Note: the PDK is modified. The flow below ran on IHP SG13G2 with a modified .lib file, in which the cells' delays, pin capacitances and power were randomly rescaled. The results are therefore not those of the original IHP SG13G2. The other PDK files (.lef, .gds, wire RC) are unchanged.

==> src/rtl/eq_band_sequencer_if.sv <==
// ---------------------------------------------------------------------------
// eq_band_sequencer_if
// Bundles the control-side write port, the sample strobe and the band-facing
// set/gain bus of the equalizer band sequencer.
//   i_wr, i_wr_band, i_wr_gain : gain write from the UI/control side
//   i_load_all                 : request to re-push the whole gain table
//   i_next                     : sample strobe as seen by the bands
//   o_set                      : one-hot set strobe per band
//   o_gain                     : shared signed gain bus (dB)
//   o_busy                     : sequencer has pending or in-flight work
// master drives the requests, slave is the sequencer itself.
// ---------------------------------------------------------------------------
interface eq_band_sequencer_if #(
   parameter int NBAND = 8,
   parameter int BW    = 3
);
   logic                     i_wr;
   logic [BW-1:0]            i_wr_band;
   logic signed [15:0]       i_wr_gain;
   logic                     i_load_all;
   logic                     i_next;
   logic [NBAND-1:0]         o_set;
   logic signed [15:0]       o_gain;
   logic                     o_busy;

   modport master (
      output i_wr, i_wr_band, i_wr_gain, i_load_all, i_next,
      input  o_set, o_gain, o_busy
   );

   modport slave (
      input  i_wr, i_wr_band, i_wr_gain, i_load_all, i_next,
      output o_set, o_gain, o_busy
   );
endinterface

==> src/rtl/eq_band_sequencer.sv <==
// ---------------------------------------------------------------------------
// eq_band_sequencer
// Owns the per-band gain table of the equalizer filter bank. Gain writes are
// clamped to [-GMAX, +GMAX] and mark their band dirty; dirty bands are pushed
// to the biquads one at a time, round-robin, and only while no sample is in
// flight. After each set pulse the gain bus is held for SET_GAP cycles so the
// band can finish its coefficient computation.
// Ports:
//   i_clk   : system clock
//   i_rst_n : asynchronous active-low reset
//   bus     : slave side of eq_band_sequencer_if (write port, i_load_all,
//             i_next, o_set, o_gain, o_busy)
// ---------------------------------------------------------------------------
module eq_band_sequencer #(
   parameter int NBAND   = 8,
   parameter int BW      = 3,
   parameter int GMAX    = 12,
   parameter int SET_GAP = 3
) (
   input  logic                i_clk,
   input  logic                i_rst_n,
   eq_band_sequencer_if.slave  bus
);

   typedef enum logic [1:0] {
      IDLE,
      ISSUE,
      HOLD
   } state_t;

   localparam logic signed [15:0] GAIN_HI  = 16'(GMAX);
   localparam logic signed [15:0] GAIN_LO  = 16'(-GMAX);
   localparam logic [7:0]         LAST_CNT = 8'(SET_GAP - 1);

   state_t                state_q, state_d;
   logic signed [15:0]    table_q [NBAND];
   logic signed [15:0]    table_d [NBAND];
   logic [NBAND-1:0]      dirty_q, dirty_d;
   logic [BW-1:0]         ptr_q, ptr_d;
   logic [7:0]            cnt_q, cnt_d;
   logic [NBAND-1:0]      set_q, set_d;
   logic signed [15:0]    gain_q, gain_d;
   logic                  busy_q, busy_d;
   logic                  nextSeen_q;

   int                    bandIdx;
   int                    scanIdx;
   logic                  wrValid;
   logic signed [15:0]    wrGainClamped;
   logic                  selFound;
   logic [BW-1:0]         selIdx;
   logic                  holdDone;
   logic                  quiet;
   logic                  issueNow;

   // Decode the control-side write: drop out-of-range band indices and
   // saturate the requested gain with a signed compare.
   always_comb begin
      bandIdx = int'(bus.i_wr_band);
      wrValid = bus.i_wr && (bandIdx < NBAND);
      if (bus.i_wr_gain > GAIN_HI) begin
         wrGainClamped = GAIN_HI;
      end else if (bus.i_wr_gain < GAIN_LO) begin
         wrGainClamped = GAIN_LO;
      end else begin
         wrGainClamped = bus.i_wr_gain;
      end
   end

   // Round-robin pick: scan downward from the farthest offset so the last hit
   // kept is the first dirty band at or above the pointer, with wrap-around.
   always_comb begin
      selFound = 1'b0;
      selIdx   = '0;
      scanIdx  = 0;
      for (int i = NBAND - 1; i >= 0; i--) begin
         scanIdx = int'(ptr_q) + i;
         if (scanIdx >= NBAND) begin
            scanIdx = scanIdx - NBAND;
         end
         if (dirty_q[scanIdx]) begin
            selFound = 1'b1;
            selIdx   = BW'(scanIdx);
         end
      end
   end

   // A new set may start from IDLE or straight out of the last HOLD cycle, so
   // back-to-back issues are spaced exactly 1 + SET_GAP cycles. The sample
   // strobe must be low now and on the previous cycle: this never starts a set
   // while a sample is in flight and leaves the bands one quiet cycle after it.
   always_comb begin
      holdDone = (state_q == HOLD) && (cnt_q == LAST_CNT);
      quiet    = !bus.i_next && !nextSeen_q;
      issueNow = selFound && quiet && ((state_q == IDLE) || holdDone);
   end

   // Next-state logic. A write landing on the band being issued in the same
   // cycle wins over the dirty clear, so that band goes out again later with
   // the new value while the current pulse carries the previously latched one.
   always_comb begin
      state_d = state_q;
      cnt_d   = cnt_q;
      ptr_d   = ptr_q;
      set_d   = '0;
      gain_d  = gain_q;
      dirty_d = dirty_q;
      table_d = table_q;

      case (state_q)
         ISSUE: begin
            state_d = HOLD;
            cnt_d   = '0;
         end
         HOLD: begin
            if (holdDone) begin
               state_d = IDLE;
            end else begin
               cnt_d = cnt_q + 8'd1;
            end
         end
         default: begin
         end
      endcase

      if (issueNow) begin
         state_d         = ISSUE;
         set_d           = NBAND'(1) << selIdx;
         gain_d          = table_q[selIdx];
         dirty_d[selIdx] = 1'b0;
         if (int'(selIdx) == NBAND - 1) begin
            ptr_d = '0;
         end else begin
            ptr_d = selIdx + 1'b1;
         end
      end

      if (bus.i_load_all) begin
         dirty_d = '1;
      end

      if (wrValid) begin
         table_d[bandIdx] = wrGainClamped;
         dirty_d[bandIdx] = 1'b1;
      end

      busy_d = (|dirty_d) || (state_d != IDLE);
   end

   // All state and registered outputs. Reset aborts any issue in progress;
   // the bands' own reset already corresponds to 0 dB so nothing is re-sent.
   always_ff @(posedge i_clk or negedge i_rst_n) begin
      if (!i_rst_n) begin
         state_q    <= IDLE;
         for (int i = 0; i < NBAND; i++) begin
            table_q[i] <= '0;
         end
         dirty_q    <= '0;
         ptr_q      <= '0;
         cnt_q      <= '0;
         set_q      <= '0;
         gain_q     <= '0;
         busy_q     <= 1'b0;
         nextSeen_q <= 1'b0;
      end else begin
         state_q    <= state_d;
         table_q    <= table_d;
         dirty_q    <= dirty_d;
         ptr_q      <= ptr_d;
         cnt_q      <= cnt_d;
         set_q      <= set_d;
         gain_q     <= gain_d;
         busy_q     <= busy_d;
         nextSeen_q <= bus.i_next;
      end
   end

   assign bus.o_set  = set_q;
   assign bus.o_gain = gain_q;
   assign bus.o_busy = busy_q;

endmodule

==> src/flat_wrapper.sv <==
// flat-port wrapper written by rule: the top's interface ports become plain ports
module eq_band_sequencer_flat 
#(
   parameter int NBAND   = 8,
   parameter int BW      = 3,
   parameter int GMAX    = 12,
   parameter int SET_GAP = 3
)
  (i_clk, i_rst_n, bus_i_wr, bus_i_wr_band, bus_i_wr_gain, bus_i_load_all, bus_i_next, bus_o_set, bus_o_gain, bus_o_busy);
  eq_band_sequencer_if #(.NBAND(NBAND), .BW(BW)) bus_i ();
  input  logic i_clk;
  input  logic i_rst_n;
  input wire logic [$bits(bus_i.i_wr)-1:0] bus_i_wr;
  input wire logic [$bits(bus_i.i_wr_band)-1:0] bus_i_wr_band;
  input wire logic [$bits(bus_i.i_wr_gain)-1:0] bus_i_wr_gain;
  input wire logic [$bits(bus_i.i_load_all)-1:0] bus_i_load_all;
  input wire logic [$bits(bus_i.i_next)-1:0] bus_i_next;
  output wire logic [$bits(bus_i.o_set)-1:0] bus_o_set;
  output wire logic [$bits(bus_i.o_gain)-1:0] bus_o_gain;
  output wire logic [$bits(bus_i.o_busy)-1:0] bus_o_busy;
  assign bus_i.i_wr = bus_i_wr;
  assign bus_i.i_wr_band = bus_i_wr_band;
  assign bus_i.i_wr_gain = bus_i_wr_gain;
  assign bus_i.i_load_all = bus_i_load_all;
  assign bus_i.i_next = bus_i_next;
  assign bus_o_set = bus_i.o_set;
  assign bus_o_gain = bus_i.o_gain;
  assign bus_o_busy = bus_i.o_busy;
  eq_band_sequencer #(.NBAND(NBAND), .BW(BW), .GMAX(GMAX), .SET_GAP(SET_GAP)) u_core (.i_clk(i_clk), .i_rst_n(i_rst_n), .bus(bus_i));
endmodule
==> config.mk <==
export PLATFORM = ihp-sg13g2
export DESIGN_NAME = eq_band_sequencer_flat
export DESIGN_NICKNAME = d
export VERILOG_FILES = /design/src/rtl/eq_band_sequencer_if.sv /design/src/rtl/eq_band_sequencer.sv /design/src/flat_wrapper.sv
export SDC_FILE = /design/constraint.sdc
export NUM_CORES = 1
export LEC_CHECK = 0
export BUFFER_PORTS_ARGS = -buffer_cell sg13g2_buf_4
export CORE_MARGIN = 20
export CORE_UTILIZATION = 35
export DETAILED_ROUTE_END_ITERATION = 10
export GPL_TIMING_DRIVEN = 0
export LIB_FILES = /design/modified/sg13g2_stdcell_typ_1p20V_25C.lib
export PLACE_DENSITY_LB_ADDON = 0.1
export SETUP_SLACK_MARGIN = 0.15
export SKIP_CTS_REPAIR_TIMING = 1
export SLEW_MARGIN = 10
export SYNTH_ARGS = -nofsm -noshare
export SYNTH_HDL_FRONTEND = slang
export SYNTH_SLANG_ARGS = --single-unit
==> constraint.sdc <==
create_clock -name i_clk -period 3.25 [get_ports i_clk]
set_input_delay 0.65 -clock i_clk [delete_from_list [all_inputs] [get_ports i_clk]]
set_output_delay 0.65 -clock i_clk [all_outputs]
set_load 0.01 [all_outputs]
==> ihp-sg13g2_excerpts/config.mk <==
# Excerpt of ihp-sg13g2/config.mk
# The design's config.mk overrides what is set with ?=.
export DONT_USE_CELLS += \
sg13g2_lgcp_1 \
sg13g2_sighold \
sg13g2_slgcp_1 \
sg13g2_dfrbp_2
export CORE_MARGIN ?= 17.5
export PLACE_DENSITY ?= 0.65
export MIN_ROUTING_LAYER    ?= Metal2
export MAX_ROUTING_LAYER    ?= Metal5
==> ihp-sg13g2_excerpts/tech.lef <==
# Excerpt of ihp-sg13g2/lef/sg13g2_tech.lef
LAYER Metal1
  TYPE ROUTING ;
  DIRECTION HORIZONTAL ;
  PITCH 0.42 ;
  WIDTH 0.16 ;
END Metal1
LAYER Metal2
  TYPE ROUTING ;
  DIRECTION VERTICAL ;
  PITCH 0.48 ;
  WIDTH 0.20 ;
END Metal2
LAYER Metal3
  TYPE ROUTING ;
  DIRECTION HORIZONTAL ;
  PITCH 0.42 ;
  WIDTH 0.20 ;
END Metal3
LAYER Metal4
  TYPE ROUTING ;
  DIRECTION VERTICAL ;
  PITCH 0.48 ;
  WIDTH 0.20 ;
END Metal4
LAYER Metal5
  TYPE ROUTING ;
  DIRECTION HORIZONTAL ;
  PITCH 0.42 ;
  WIDTH 0.20 ;
END Metal5
# Excerpt of ihp-sg13g2/lef/sg13g2_stdcell.lef
SITE CoreSite
  CLASS CORE ;
  SIZE 0.48 BY 3.78 ;
END CoreSite
==> ihp-sg13g2_excerpts/setRC.tcl <==
# Excerpt of ihp-sg13g2/setRC.tcl
# kohm/um and pF/um, for estimates until the routed wires are extracted.
set_layer_rc -layer Metal2 -resistance 2.53519E-03 -capacitance 1.69121E-04
set_layer_rc -layer Metal3 -resistance 1.54329E-03 -capacitance 1.82832E-04
set_layer_rc -layer Metal4 -resistance 6.31424E-04 -capacitance 1.66454E-04
set_layer_rc -layer Metal5 -resistance 6.84051E-04 -capacitance 8.57431E-05
set_wire_rc -signal -resistance 2.07259E-03 -capacitance 1.73072E-04
set_wire_rc -clock -resistance 2.48603E-03 -capacitance 1.44812E-04
==> ihp-sg13g2_excerpts/modified/cells.lib <==
/* Modified .lib (not the original IHP SG13G2 values) */
/* An excerpt, not the whole library; the values are the modified ones that the flow read. It holds,
   for a selection of cell families, the type with the most total area after synthesis (run 1). Some
   cells of the worst setup path after synthesis (run 1) are included. Some of that path's arcs have
   their delay table, with only the index points near the path's slews and loads. Of an arc's
   conditions, only those that set its delay on the path are kept. The other tables are samples, cut
   to their first index points. Everything else is left out. */
/* /design/modified/sg13g2_stdcell_typ_1p20V_25C.lib (modified) */
library (sg13g2_stdcell_typ_1p20V_25C) {
  delay_model : table_lookup;
  capacitive_load_unit (1,pf);
  leakage_power_unit : "1pW";
  time_unit : "1ns";
  voltage_unit : "1V";
  nom_voltage : 1.2;
  power_lut_template (POWER_7x7ds1) {
    variable_1 : input_transition_time;
    variable_2 : total_output_net_capacitance;
  }
  lu_table_template (TIMING_DELAY_7x7ds1) {
    variable_1 : input_net_transition;
    variable_2 : total_output_net_capacitance;
  }
  power_lut_template (passive_POWER_7x1ds1) {
    variable_1 : input_transition_time;
  }
  cell (sg13g2_a21o_1) {
    area : 12.7008;
    pin (X) {
      direction : "output";
      function : "((A1*A2)+B1)";
      timing () {
        related_pin : "A1";
        timing_sense : positive_unate;
        timing_type : combinational;
        when : "!B1";
        cell_rise (TIMING_DELAY_7x7ds1) {
          index_1 ("0.0186, 0.0966, 0.174");
          index_2 ("0.001, 0.0234");
          values ( \
            "0.122768, 0.230219", \
            "0.177297, 0.284938", \
            "0.215942, 0.325289" \
          );
        }
      }
    }
    pin (A1) {
      direction : "input";
      capacitance : 0.00266323;
    }
    pin (A2) {
      direction : "input";
      capacitance : 0.00275119;
    }
    pin (B1) {
      direction : "input";
      capacitance : 0.002579;
    }
  }
  cell (sg13g2_a21oi_1) {
    area : 9.072;
    cell_leakage_power : 188.887;
    pin (Y) {
      direction : "output";
      function : "!((A1*A2)+B1)";
    }
    pin (A1) {
      direction : "input";
      capacitance : 0.00295364;
    }
    pin (A2) {
      direction : "input";
      capacitance : 0.0029885;
    }
    pin (B1) {
      direction : "input";
      capacitance : 0.00282072;
    }
  }
  cell (sg13g2_and2_1) {
    area : 9.072;
    cell_leakage_power : 228.433;
    pin (X) {
      direction : "output";
      function : "(A*B)";
      timing () {
        related_pin : "A";
        timing_sense : positive_unate;
        timing_type : combinational;
        cell_rise (TIMING_DELAY_7x7ds1) {
          index_1 ("0.0186, 0.0966");
          index_2 ("0.001, 0.0234, 0.039");
          values ( \
            "0.0702754, 0.143187, 0.189512", \
            "0.104396, 0.17834, 0.224584" \
          );
        }
      }
    }
    pin (A) {
      direction : "input";
      capacitance : 0.00226288;
    }
    pin (B) {
      direction : "input";
      capacitance : 0.00225715;
    }
  }
  cell (sg13g2_buf_1) {
    area : 7.2576;
    cell_leakage_power : 118.039;
    pin (X) {
      direction : "output";
      function : "A";
    }
    pin (A) {
      direction : "input";
      capacitance : 0.00269343;
    }
  }
  cell (sg13g2_buf_16) {
    area : 45.36;
    pin (X) {
      direction : "output";
      function : "A";
      timing () {
        related_pin : "A";
        timing_sense : positive_unate;
        timing_type : combinational;
        cell_rise (TIMING_DELAY_7x7ds1) {
          index_1 ("0.0186, 0.0966, 0.174");
          index_2 ("0.001, 0.3744");
          values ( \
            "0.0559696, 0.129942", \
            "0.09361, 0.168776", \
            "0.118026, 0.195208" \
          );
        }
      }
    }
    pin (A) {
      direction : "input";
      capacitance : 0.0202894;
    }
  }
  cell (sg13g2_dfrbpq_1) {
    area : 48.9888;
    cell_leakage_power : 587.093;
    pin (Q) {
      direction : "output";
      function : "IQ";
      timing () {
        related_pin : "CLK";
        timing_sense : non_unate;
        timing_type : rising_edge;
        cell_rise (TIMING_DELAY_7x7ds1) {
          index_1 ("0.0186, 0.0966, 0.174");
          index_2 ("0.001, 0.0234, 0.039");
          values ( \
            "0.226652, 0.321256, 0.384064", \
            "0.28113, 0.376568, 0.439544", \
            "0.31835, 0.413612, 0.476573" \
          );
        }
      }
    }
    pin (CLK) {
      direction : "input";
      capacitance : 0.00315744;
      internal_power () {
        rise_power (passive_POWER_7x1ds1) {
          index_1 ("0.0186, 0.0966, 0.174");
          values ( \
            "0.00762229, 0.00735574, 0.00737396" \
          );
        }
      }
    }
    pin (D) {
      direction : "input";
      capacitance : 0.00161837;
    }
    pin (RESET_B) {
      direction : "input";
      capacitance : 0.00579879;
    }
    ff (IQ,IQN) {
      clear : "RESET_B'";
      clocked_on : "CLK";
      next_state : "D";
    }
  }
  cell (sg13g2_inv_1) {
    area : 5.4432;
    cell_leakage_power : 72.4537;
    pin (Y) {
      direction : "output";
      function : "!(A)";
      timing () {
        related_pin : "A";
        timing_sense : negative_unate;
        timing_type : combinational;
        cell_rise (TIMING_DELAY_7x7ds1) {
          index_1 ("0.0186, 0.0966");
          index_2 ("0.001, 0.0234, 0.039");
          values ( \
            "0.0312583, 0.129043, 0.194768", \
            "0.0605468, 0.193616, 0.26196" \
          );
        }
      }
    }
    pin (A) {
      direction : "input";
      capacitance : 0.00295347;
    }
  }
  cell (sg13g2_mux2_1) {
    area : 18.144;
    cell_leakage_power : 371.972;
    pin (X) {
      direction : "output";
      function : "(!S*A0)+(S*A1)";
      internal_power () {
        related_pin : "S";
        rise_power (POWER_7x7ds1) {
          index_1 ("0.0186, 0.0966, 0.174");
          index_2 ("0.001, 0.0234");
          values ( \
            "0.00744295, 0.00775504", \
            "0.00736805, 0.00766432", \
            "0.00734247, 0.00758068" \
          );
        }
      }
    }
    pin (A0) {
      direction : "input";
      capacitance : 0.00266933;
    }
    pin (A1) {
      direction : "input";
      capacitance : 0.00276923;
    }
    pin (S) {
      direction : "input";
      capacitance : 0.0048483;
    }
  }
  cell (sg13g2_mux4_1) {
    area : 38.1024;
    pin (X) {
      direction : "output";
      function : "(A0*(!S0*!S1))+(A1*(S0*!S1))+(A2*(!S0*S1))+(A3*(S0*S1))";
      timing () {
        related_pin : "S0";
        timing_sense : negative_unate;
        timing_type : combinational;
        when : "(A2 * !A3 * S1)";
        cell_fall (TIMING_DELAY_7x7ds1) {
          index_1 ("0.0186, 0.0966");
          index_2 ("0.001, 0.0234, 0.039");
          values ( \
            "0.323426, 0.457793, 0.524568", \
            "0.38915, 0.523283, 0.590238" \
          );
        }
      }
    }
    pin (A0) {
      direction : "input";
      capacitance : 0.0026711;
    }
    pin (A1) {
      direction : "input";
      capacitance : 0.00264935;
    }
    pin (A2) {
      direction : "input";
      capacitance : 0.00266981;
    }
    pin (A3) {
      direction : "input";
      capacitance : 0.0027291;
    }
    pin (S0) {
      direction : "input";
      capacitance : 0.00791883;
    }
    pin (S1) {
      direction : "input";
      capacitance : 0.00481733;
    }
  }
  cell (sg13g2_nand2_1) {
    area : 7.2576;
    cell_leakage_power : 176.303;
    pin (Y) {
      direction : "output";
      function : "!(A*B)";
    }
    pin (A) {
      direction : "input";
      capacitance : 0.00378057;
    }
    pin (B) {
      direction : "input";
      capacitance : 0.00390134;
    }
  }
  cell (sg13g2_nand2_2) {
    area : 10.8864;
    pin (Y) {
      direction : "output";
      function : "!(A*B)";
      timing () {
        related_pin : "B";
        timing_sense : negative_unate;
        timing_type : combinational;
        cell_rise (TIMING_DELAY_7x7ds1) {
          index_1 ("0.174, 0.3294, 0.6408");
          index_2 ("0.001, 0.0468");
          values ( \
            "0.0893511, 0.245347", \
            "0.113384, 0.324573", \
            "0.141761, 0.439765" \
          );
        }
      }
    }
    pin (A) {
      direction : "input";
      capacitance : 0.00732502;
    }
    pin (B) {
      direction : "input";
      capacitance : 0.0074842;
    }
  }
  cell (sg13g2_nor2_1) {
    area : 7.2576;
    cell_leakage_power : 106.142;
    pin (Y) {
      direction : "output";
      function : "!(A+B)";
    }
    pin (A) {
      direction : "input";
      capacitance : 0.00346638;
    }
    pin (B) {
      direction : "input";
      capacitance : 0.00332773;
    }
  }
  cell (sg13g2_nor4_2) {
    area : 21.7728;
    pin (Y) {
      direction : "output";
      function : "!(A+B+C+D)";
      timing () {
        related_pin : "A";
        timing_sense : negative_unate;
        timing_type : combinational;
        cell_rise (TIMING_DELAY_7x7ds1) {
          index_1 ("0.0966, 0.174");
          index_2 ("0.001, 0.0468");
          values ( \
            "0.168092, 0.506908", \
            "0.188576, 0.530934" \
          );
        }
      }
    }
    pin (A) {
      direction : "input";
      capacitance : 0.00656512;
    }
    pin (B) {
      direction : "input";
      capacitance : 0.00651756;
    }
    pin (C) {
      direction : "input";
      capacitance : 0.00646615;
    }
    pin (D) {
      direction : "input";
      capacitance : 0.00630873;
    }
  }
  cell (sg13g2_o21ai_1) {
    area : 9.072;
    cell_leakage_power : 211.489;
    pin (Y) {
      direction : "output";
      function : "!((A1+A2)*B1)";
      timing () {
        related_pin : "A1";
        timing_sense : negative_unate;
        timing_type : combinational;
        cell_fall (TIMING_DELAY_7x7ds1) {
          index_1 ("0.0966, 0.174");
          index_2 ("0.001, 0.0234");
          values ( \
            "0.0863904, 0.208335", \
            "0.106065, 0.243432" \
          );
        }
      }
      internal_power () {
        related_pin : "B1";
        rise_power (POWER_7x7ds1) {
          index_1 ("0.0186, 0.0966, 0.174");
          index_2 ("0.001, 0.0234, 0.039");
          values ( \
            "0.00177792, 0.00231708, 0.00230907", \
            "0.00161691, 0.00206929, 0.0021102", \
            "0.00177258, 0.00191743, 0.00206058" \
          );
        }
      }
    }
    pin (A1) {
      direction : "input";
      capacitance : 0.00407958;
    }
    pin (A2) {
      direction : "input";
      capacitance : 0.00404213;
    }
    pin (B1) {
      direction : "input";
      capacitance : 0.00388365;
    }
  }
  cell (sg13g2_or2_1) {
    area : 9.072;
    cell_leakage_power : 137.874;
    pin (X) {
      direction : "output";
      function : "(A+B)";
      timing () {
        related_pin : "A";
        timing_sense : positive_unate;
        timing_type : combinational;
        cell_rise (TIMING_DELAY_7x7ds1) {
          index_1 ("0.0186, 0.0966, 0.174");
          index_2 ("0.001, 0.0234, 0.039");
          values ( \
            "0.0603124, 0.130905, 0.177378", \
            "0.100078, 0.17123, 0.21776", \
            "0.125722, 0.197804, 0.244291" \
          );
        }
      }
    }
    pin (A) {
      direction : "input";
      capacitance : 0.00219719;
    }
    pin (B) {
      direction : "input";
      capacitance : 0.00204444;
    }
  }
  cell (sg13g2_xnor2_1) {
    area : 14.5152;
    cell_leakage_power : 315.523;
    pin (Y) {
      direction : "output";
      function : "!(A^B)";
      timing () {
        related_pin : "A";
        timing_sense : non_unate;
        timing_type : combinational;
        cell_rise (TIMING_DELAY_7x7ds1) {
          index_1 ("0.0186, 0.0966");
          index_2 ("0.001, 0.0234, 0.039");
          values ( \
            "0.0723468, 0.247932, 0.367542", \
            "0.108977, 0.290715, 0.410809" \
          );
        }
      }
    }
    pin (A) {
      direction : "input";
      capacitance : 0.00640884;
    }
    pin (B) {
      direction : "input";
      capacitance : 0.00580067;
    }
  }
}
The following results are with the modified .lib, not the original.
### Cells and area after synthesis (run 1), for the excerpt's cell types

Instances and area
* dfrbpq_1: count 80, area of all instances 3919.1 µm²
* mux2_1: count 53, area of all instances 961.6 µm²
* mux4_1: count 16, area of all instances 609.6 µm²
* o21ai_1: count 47, area of all instances 426.4 µm²
* nor2_1: count 26, area of all instances 188.7 µm²
* nand2_1: count 25, area of all instances 181.4 µm²
* inv_1: count 31, area of all instances 168.7 µm²
* a21oi_1: count 18, area of all instances 163.3 µm²
* and2_1: count 18, area of all instances 163.3 µm²
* buf_1: count 22, area of all instances 159.7 µm²
* a21o_1: count 10, area of all instances 127.0 µm²
* buf_16: count 2, area of all instances 90.7 µm²
* or2_1: count 8, area of all instances 72.6 µm²
* xnor2_1: count 4, area of all instances 58.1 µm²
* nand2_2: count 2, area of all instances 21.8 µm²
* nor4_2: count 1, area of all instances 21.8 µm²
* types not in the excerpt (20): count 112, area of all instances 1210.0 µm²
* all cells: count 475, area of all instances 8543.8 µm²

### Cell delays on the worst setup path before layout (run 1)

No wires, ideal clock.

* path kind: register to register
* launch clock arrival: 0.0000 ns

Arc by arc
* dfrbpq_1: arc CLK->Q, edge in and out rise->rise, input slew 0.0000 ns, output load 0.0206 pF, cell delay 0.2964 ns, output arrival 0.2964 ns
* buf_16: arc A->X, edge in and out rise->rise, input slew 0.1341 ns, output load 0.0496 pF, cell delay 0.1154 ns, output arrival 0.4118 ns
* buf_16: arc A->X, edge in and out rise->rise, input slew 0.0315 ns, output load 0.0609 pF, cell delay 0.0741 ns, output arrival 0.4858 ns
* mux4_1: arc S0->X, edge in and out rise->fall, input slew 0.0295 ns, output load 0.0027 pF, cell delay 0.3430 ns, output arrival 0.8288 ns
* mux2_2: arc A1->X, edge in and out fall->fall, input slew 0.0626 ns, output load 0.0176 pF, cell delay 0.2788 ns, output arrival 1.1076 ns
* nor4_2: arc A->Y, edge in and out fall->rise, input slew 0.0977 ns, output load 0.0064 pF, cell delay 0.2086 ns, output arrival 1.3162 ns
* o21ai_1: arc A1->Y, edge in and out rise->fall, input slew 0.1502 ns, output load 0.0210 pF, cell delay 0.2188 ns, output arrival 1.5350 ns
* nand2_2: arc B->Y, edge in and out fall->rise, input slew 0.1759 ns, output load 0.0423 pF, cell delay 0.2311 ns, output arrival 1.7660 ns
* buf_4: arc A->X, edge in and out rise->rise, input slew 0.1824 ns, output load 0.0492 pF, cell delay 0.1859 ns, output arrival 1.9519 ns
* mux2_1: arc S->X, edge in and out rise->fall, input slew 0.0701 ns, output load 0.0029 pF, cell delay 0.2759 ns, output arrival 2.2277 ns
* a221oi_1: arc B1->Y, edge in and out fall->rise, input slew 0.0589 ns, output load 0.0027 pF, cell delay 0.1887 ns, output arrival 2.4165 ns
* a21o_1: arc A1->X, edge in and out rise->rise, input slew 0.1707 ns, output load 0.0016 pF, cell delay 0.2173 ns, output arrival 2.6337 ns

* arrival time: 2.6337 ns
* data required time: 3.0722 ns
* setup slack: 0.4384 ns

The following results are with the modified .lib, not the original.
==> flow_metrics.py, run 1 <==
metrics = {
    "timing": {
        "finalSetupTns_ns": 0,
        "drv_fanout": 1,
        "max_slew_margin_pct": 74.9,
        "max_freq_mhz": 331,
        "layout_setup_ws_ns": 0.232,
        "timing.hold.ws_ns": 0.436,
        "slew_viol_final": 0,
        "rsz0062_at_grt": "true",
        "finalHoldViolCount": 0,
        "min_period_ns": 3.02,
        "timing.final.crit_share_pct": 92.8,
        "worst_slew_pin_slew_ns": 0.630,
        "finalSetupViolations": 0,
        "clock_skew_ns": 0.0110,
    },
    "floorplanning": {
        "nWellTaps": 0,
        "fp.dieW_um": 196,
        "core_area_um2": 23600,
        "fp.dieH_um": 196,
        "fp.dieArea_um2": 38500,
        "floorplan.initialDensity_pct": 36.2,
        "rows": 40,
        "io_pins": 49,
    },
    "logic_synthesis": {
        "synth_cell_type_count": 36,
        "synth_area_um2": 8540,
        "synthesis.nets": 499,
        "synth_common_cells": "dfrbpq_1 (80), mux2_1 (53), o21ai_1 (47), inv_1 (31), nor2_1 (26)",
        "synth_top_area_share_pct": 45.9,
        "ys_ff_latch": 80,
        "synth-seq-area-share_pct": 45.9,
        "syn_avg_cell_area_um2": 18.0,
        "synth_warnings": 1,
        "yosysMostFrequentCell": "dfrbpq_1",
        "synthTopCellsByArea": "dfrbpq_1 (46%), mux2_1 (11%), mux4_1 (7.1%)",
        "synth_top_flop_cell": "dfrbpq_1",
        "yosysTopAreaCell": "dfrbpq_1",
        "syn_inst": 475,
    },
    "grt": {
        "grt.total_usage_pct": 6.60,
        "grt_max_degree": 17,
        "grt_pass1_wl_mm": 28.6,
        "first_global_vias": 4140,
        "grt_antenna_before_repair": 0,
        "grt-ovfl-total": 0,
    },
    "power_and_ir_drop": {
        "ir_drop_uv": 3060,
        "p_per_area_nw_per_um2": 377,
        "leakagePower_nw": 951,
    },
    "drt": {
        "drc": 0,
        "first_iter_violations": 217,
        "wire_per_inst_um": 30.5,
        "via_per_inst": 6.51,
        "routed-via-count": 4053,
        "ant_nets": 0,
        "first_pass_iters": 4,
        "wirelength_mm": 19.0,
    },
    "setup_path": {
        "rrSetupSlack_ns": 0.23,
        "start_kind": "flop",
        "r2r_start": "u_core.dirty_q[4]$_DFF_PN0_",
        "reg2reg_depth": 15,
        "critPathMaxFanout": 8,
        "path_class": "flop to flop",
        "arrival_ns": 3.16,
        "critPathRequiredTime_ns": 3.39,
        "reg2reg_to": "u_core.bus.o_gain[11]$_DFFE_PN0P_",
        "endpoint_kind": "flop",
    },
    "worst_hold_path": {
        "min_to": "u_core.nextSeen_q$_DFF_PN0_",
        "hp-start": "bus_i_next",
        "hold_class": "input port to flop",
        "worstHoldPathCells": 1,
    },
    "placement": {
        "gp_congestion": 0.572,
        "dp_hpwl_mm": 14.5,
        "place_ws_ns": -0.692,
        "io_buffers": 46,
    },
    "cells_and_area": {
        "n_antenna_cell": 0,
        "nFillCells": 1390,
        "syn_to_final_growth_pct": 27.0,
        "layout-drive-gt1-share_pct": 22.0,
        "nets": 649,
        "final_util_pct": 46.0,
    },
    "clocking": {
        "clkLatencyLatePin_ns": 0.32,
        "clk_pin_slew_ns": 0.03,
        "clockRootBuffer": "buf_8",
        "cts.sinks": 80,
        "cts_buffer_depth": 2,
        "cts_buffers": 17,
        "htreeDepth": 4,
        "cts_tree": "built",
    },
    "run_status": {
        "violations": "max-fanout violations",
        "outcome": "complete, but fails checks",
    },
    "flow_run": {
        "drv_cap": 0,
    },
}
## final cells by class
type | instances | area (um^2) | share of cell area (%)
Buffer | 42 | 499 | 4.60
Clock buffer | 17 | 749 | 6.90
Inverter | 32 | 181 | 1.67
Multi-Input combinational cell | 321 | 4050 | 37.3
Sequential cell | 80 | 3920 | 36.1
Timing Repair Buffer | 131 | 1450 | 13.3
## critical path, stage by stage (launching register included)
cell      delay (ns)
dfrbpq_1        0.29
buf_2           0.12
buf_2           0.15
mux4_1          0.39
nand2_2         0.09
nand4_1         0.19
buf_2           0.14
buf_1           0.08
o21ai_1         0.18
a21o_1          0.22
buf_8           0.11
mux2_1          0.26
mux4_1          0.39
nand2_2         0.09
buf_8           0.09
o21ai_1         0.05
## layer usage
| layer | vias up | GRT usage (%) | wire length [um] | part of all wire (%) |
|---|---|---|---|---|
| Metal2 | 1886 | 15.3 | 9180 | 48 |
| Metal4 | 2 | 0.321 | 847 | 4.5 |
| Metal1 | 2045 | - | - | - |
| Metal3 | 120 | 11.2 | 8970 | 47 |
| Metal5 | - | 0 | 5 | 0.026 |
## cell usage in the layout, fill, tap and decap left out, drive strengths merged
master,n
nor4,8
nand3b,5
or4,3
mux4,16
buf,190
a21oi,19
xnor2,4
nand2b,10
and4,1
a221oi,8
nor2,27
or2,8
and2,18
dfrbpq,80
nor2b,16
a22oi,6
nor3,10
o21ai,47
nand3,11
mux2,54
a21o,10
and3,4
nand4,7
inv,32
nand2,27
or3,2
## power by group
group          switching, W  internal (W)  total, W
clock              0.000351      0.000799   0.00115
combinational      0.000823      0.000951   0.00177
sequential        0.0000762       0.00109   0.00116
## flip-flops by register name, indices dropped and copies added (netlist names)
signal             flops
u_core.dirty_q         8
u_core.ptr_q           3
u_core.nextSeen_q      1
u_core.state_q         2
u_core.cnt_q           8
u_core.bus.o_set       8
u_core.table_q        40
u_core.bus.o_busy      1
u_core.bus.o_gain      9
## cell families after synthesis
logic type / Yosys count / synth area share [%]
xor gates and xnor gates: 4 / 0.680
DFF: 80 / 45.9
muxes: 70 / 18.6
and+or+nand+nor: 157 / 16.8
AOI/OAI and AO/OA: 90 / 10.7
buffers and inverters: 74 / 7.33
## worst max path at each step
stage	start	cells after the start	end	slack (ns)
final	u_core.dirty_q[4]$_DFF_PN0_	15	u_core.bus.o_gain[11]$_DFFE_PN0P_	0.23
after global routing	u_core.dirty_q[3]$_DFF_PN0_	14	u_core.bus.o_gain[3]$_DFFE_PN0P_	0.06
after CTS	u_core.ptr_q[1]$_DFFE_PN0P_	13	u_core.bus.o_gain[3]$_DFFE_PN0P_	-0.72
after detailed placement	u_core.ptr_q[1]$_DFFE_PN0P_	13	u_core.bus.o_gain[3]$_DFFE_PN0P_	-0.69
after global placement	u_core.ptr_q[0]$_DFFE_PN0P_	9	u_core.bus.o_gain[3]$_DFFE_PN0P_	-0.16
after floorplan	u_core.ptr_q[1]$_DFFE_PN0P_	11	u_core.bus.o_gain[3]$_DFFE_PN0P_	0.44
## per-stage QoR
step	power, W	cells	area, um^2
floorplan	0.00222	475	8540
global placement	0.00262	521	9210
detailed placement	0.00268	564	9520
CTS	0.00384	581	10300
global route	0.00428	623	10900
finish	0.00409	623	10900
No activity file was read; power rests on OpenSTA's default activity.
==> inputs of run 2 (changes only) <==
Settings changed: CAP_MARGIN set to 5, PLACE_DENSITY_LB_ADDON 0.1 to 0.25.
The following results are with the modified .lib, not the original.
==> flow_metrics.py, run 2 (synthesized netlist as in run 1, its figures left out) <==
metrics = {
    "clocking": {
        "cts_buffers": 17,
        "clkLatencyLatePin_ns": 0.32,
        "clockRootBuffer": "buf_8",
        "cts_buffer_depth": 2,
        "cts.sinks": 80,
        "clk_pin_slew_ns": 0.03,
        "htreeDepth": 4,
        "cts_tree": "built",
    },
    "placement": {
        "dp_hpwl_mm": 13.9,
        "io_buffers": 46,
        "place_ws_ns": -0.768,
        "gp_congestion": 0.519,
        "postPlaceCellArea_um2": 9500,
    },
    "timing": {
        "max_freq_mhz": 330,
        "finalSetupTns_ns": 0,
        "clock_skew_ns": 0.00964,
        "max_slew_margin_pct": 72.8,
        "finalSetupViolations": 0,
        "finalHoldViolCount": 0,
        "rsz0062_at_grt": "true",
        "layout_setup_ws_ns": 0.221,
        "worst_slew_pin_slew_ns": 0.683,
        "timing.hold.ws_ns": 0.439,
        "slew_viol_final": 0,
        "min_period_ns": 3.03,
        "timing.final.crit_share_pct": 93.2,
        "drv_fanout": 1,
    },
    "power_and_ir_drop": {
        "leakagePower_nw": 961,
        "p_per_area_nw_per_um2": 376,
        "p_total_w": 0.00401,
        "ir_drop_uv": 8890,
    },
    "floorplanning": {
        "io_pins": 49,
        "fp.dieW_um": 196,
        "core_area_um2": 23600,
        "rows": 40,
        "nWellTaps": 0,
        "floorplan.initialDensity_pct": 36.2,
        "fp.dieH_um": 196,
        "fp.dieArea_um2": 38500,
    },
    "setup_path": {
        "worst-path-buf-inv": 6,
        "path_class": "flop to flop",
        "arrival_ns": 3.16,
        "endpoint_kind": "flop",
        "reg2reg_depth": 15,
        "crit_slowest_cell": "mux4_1",
        "cp_num_cells": 15,
        "critPathRequiredTime_ns": 3.38,
        "crit_chain": "buf_16, buf_16, buf_8, mux4_1, nand2_2, nand4_1, buf_2, buf_1, o21ai_1, a21o_1, buf_4, mux2_1, mux4_1, nand2_2, o21ai_1",
        "critPathMaxFanout": 8,
        "start_kind": "flop",
        "path_delay_family": "multiplexers",
        "slowest_delay_ns": 0.44,
        "rrSetupSlack_ns": 0.22,
    },
    "grt": {
        "grt.total_usage_pct": 6.26,
        "grt_pass1_wl_mm": 27.4,
        "grt_max_degree": 17,
        "grt-ovfl-total": 0,
        "grt_antenna_before_repair": 0,
        "first_global_vias": 3965,
    },
    "drt": {
        "wl_metal3_mm": 8.26,
        "drc": 0,
        "routed-via-count": 3957,
        "metal2_length_mm": 9.37,
        "via_per_inst": 6.54,
        "wirelength_mm": 18.1,
        "ant_nets": 0,
        "wire_per_inst_um": 30.0,
        "first_pass_iters": 4,
        "first_iter_violations": 212,
        "metal4_length_um": 510,
    },
    "run_status": {
        "outcome": "complete, but fails checks",
        "violations": "max-fanout violations",
    },
    "cells_and_area": {
        "seqCellArea_um2": 3920,
        "n_antenna_cell": 0,
        "mostFrequentLayoutCell": "dfrbpq_1",
        "layout_common_cells": "dfrbpq_1 (78), buf_1 (66), buf_4 (54)",
        "nets": 631,
        "layout-drive-gt1-share_pct": 21.3,
        "syn_to_final_growth_pct": 24.8,
        "largest_register": "u_core.table_q",
        "design_area_um2": 10700,
        "nFillCells": 1393,
        "largest_register_ff_count": 40,
        "multiInputGateArea_um2": 4050,
    },
    "worst_hold_path": {
        "hold_class": "input port to flop",
        "worstHoldPathCells": 1,
    },
    "flow_run": {
        "drv_cap": 0,
    },
}
run 2: layout make-up:
class | instances | share of cell area (%)
plain buffers | 42 | 4.51
clock buffers | 17 | 7.03
inverters | 32 | 1.70
multi-input cells | 321 | 38.0
flip-flops and latches | 80 | 36.8
repair buffers | 113 | 11.9
run 2: metal layers:
| metal | vias up | GRT usage, % | part of all wire (%) |
|---|---|---|---|
| Metal4 | 0 | 0.0688 | 2.8 |
| Metal5 | - | 0 | 0 |
| Metal2 | 1848 | 15.1 | 52 |
| Metal3 | 105 | 10.3 | 46 |
| Metal1 | 2004 | - | - |
run 2: metrics by stage:
| stage | utilization [%] | std cells |
|---|---|---|
| after global routing | 45.2 | 605 |
| after detailed placement | 40.3 | 561 |
| after CTS | 43.5 | 578 |
| after floorplan | - | 475 |
| final | 45.2 | 605 |
| after global placement | 39.1 | 521 |
run 2: path summary, 6_finish.rpt:
path	startpoint	endpoint
worst max register to register	u_core.ptr_q[1]$_DFFE_PN0P_	u_core.bus.o_gain[14]$_DFFE_PN0P_
worst min-delay path	bus_i_next	u_core.nextSeen_q$_DFF_PN0_
max in group asynchronous	i_rst_n	u_core.cnt_q[5]$_DFFE_PN0P_
worst min register to register	u_core.cnt_q[7]$_DFFE_PN0P_	u_core.cnt_q[7]$_DFFE_PN0P_
min in group asynchronous	i_rst_n	u_core.table_q[99]$_DFFE_PN0P_
worst max-delay path	u_core.ptr_q[1]$_DFFE_PN0P_	u_core.bus.o_gain[14]$_DFFE_PN0P_
run 2: power by group:
part	internal [W]	total, W	switching (W)
registers	0.00109	0.00117	0.0000776
clock network	0.000799	0.00114	0.000343
logic	0.000899	0.00170	0.000799
total	0.00279	0.00401	0.00122
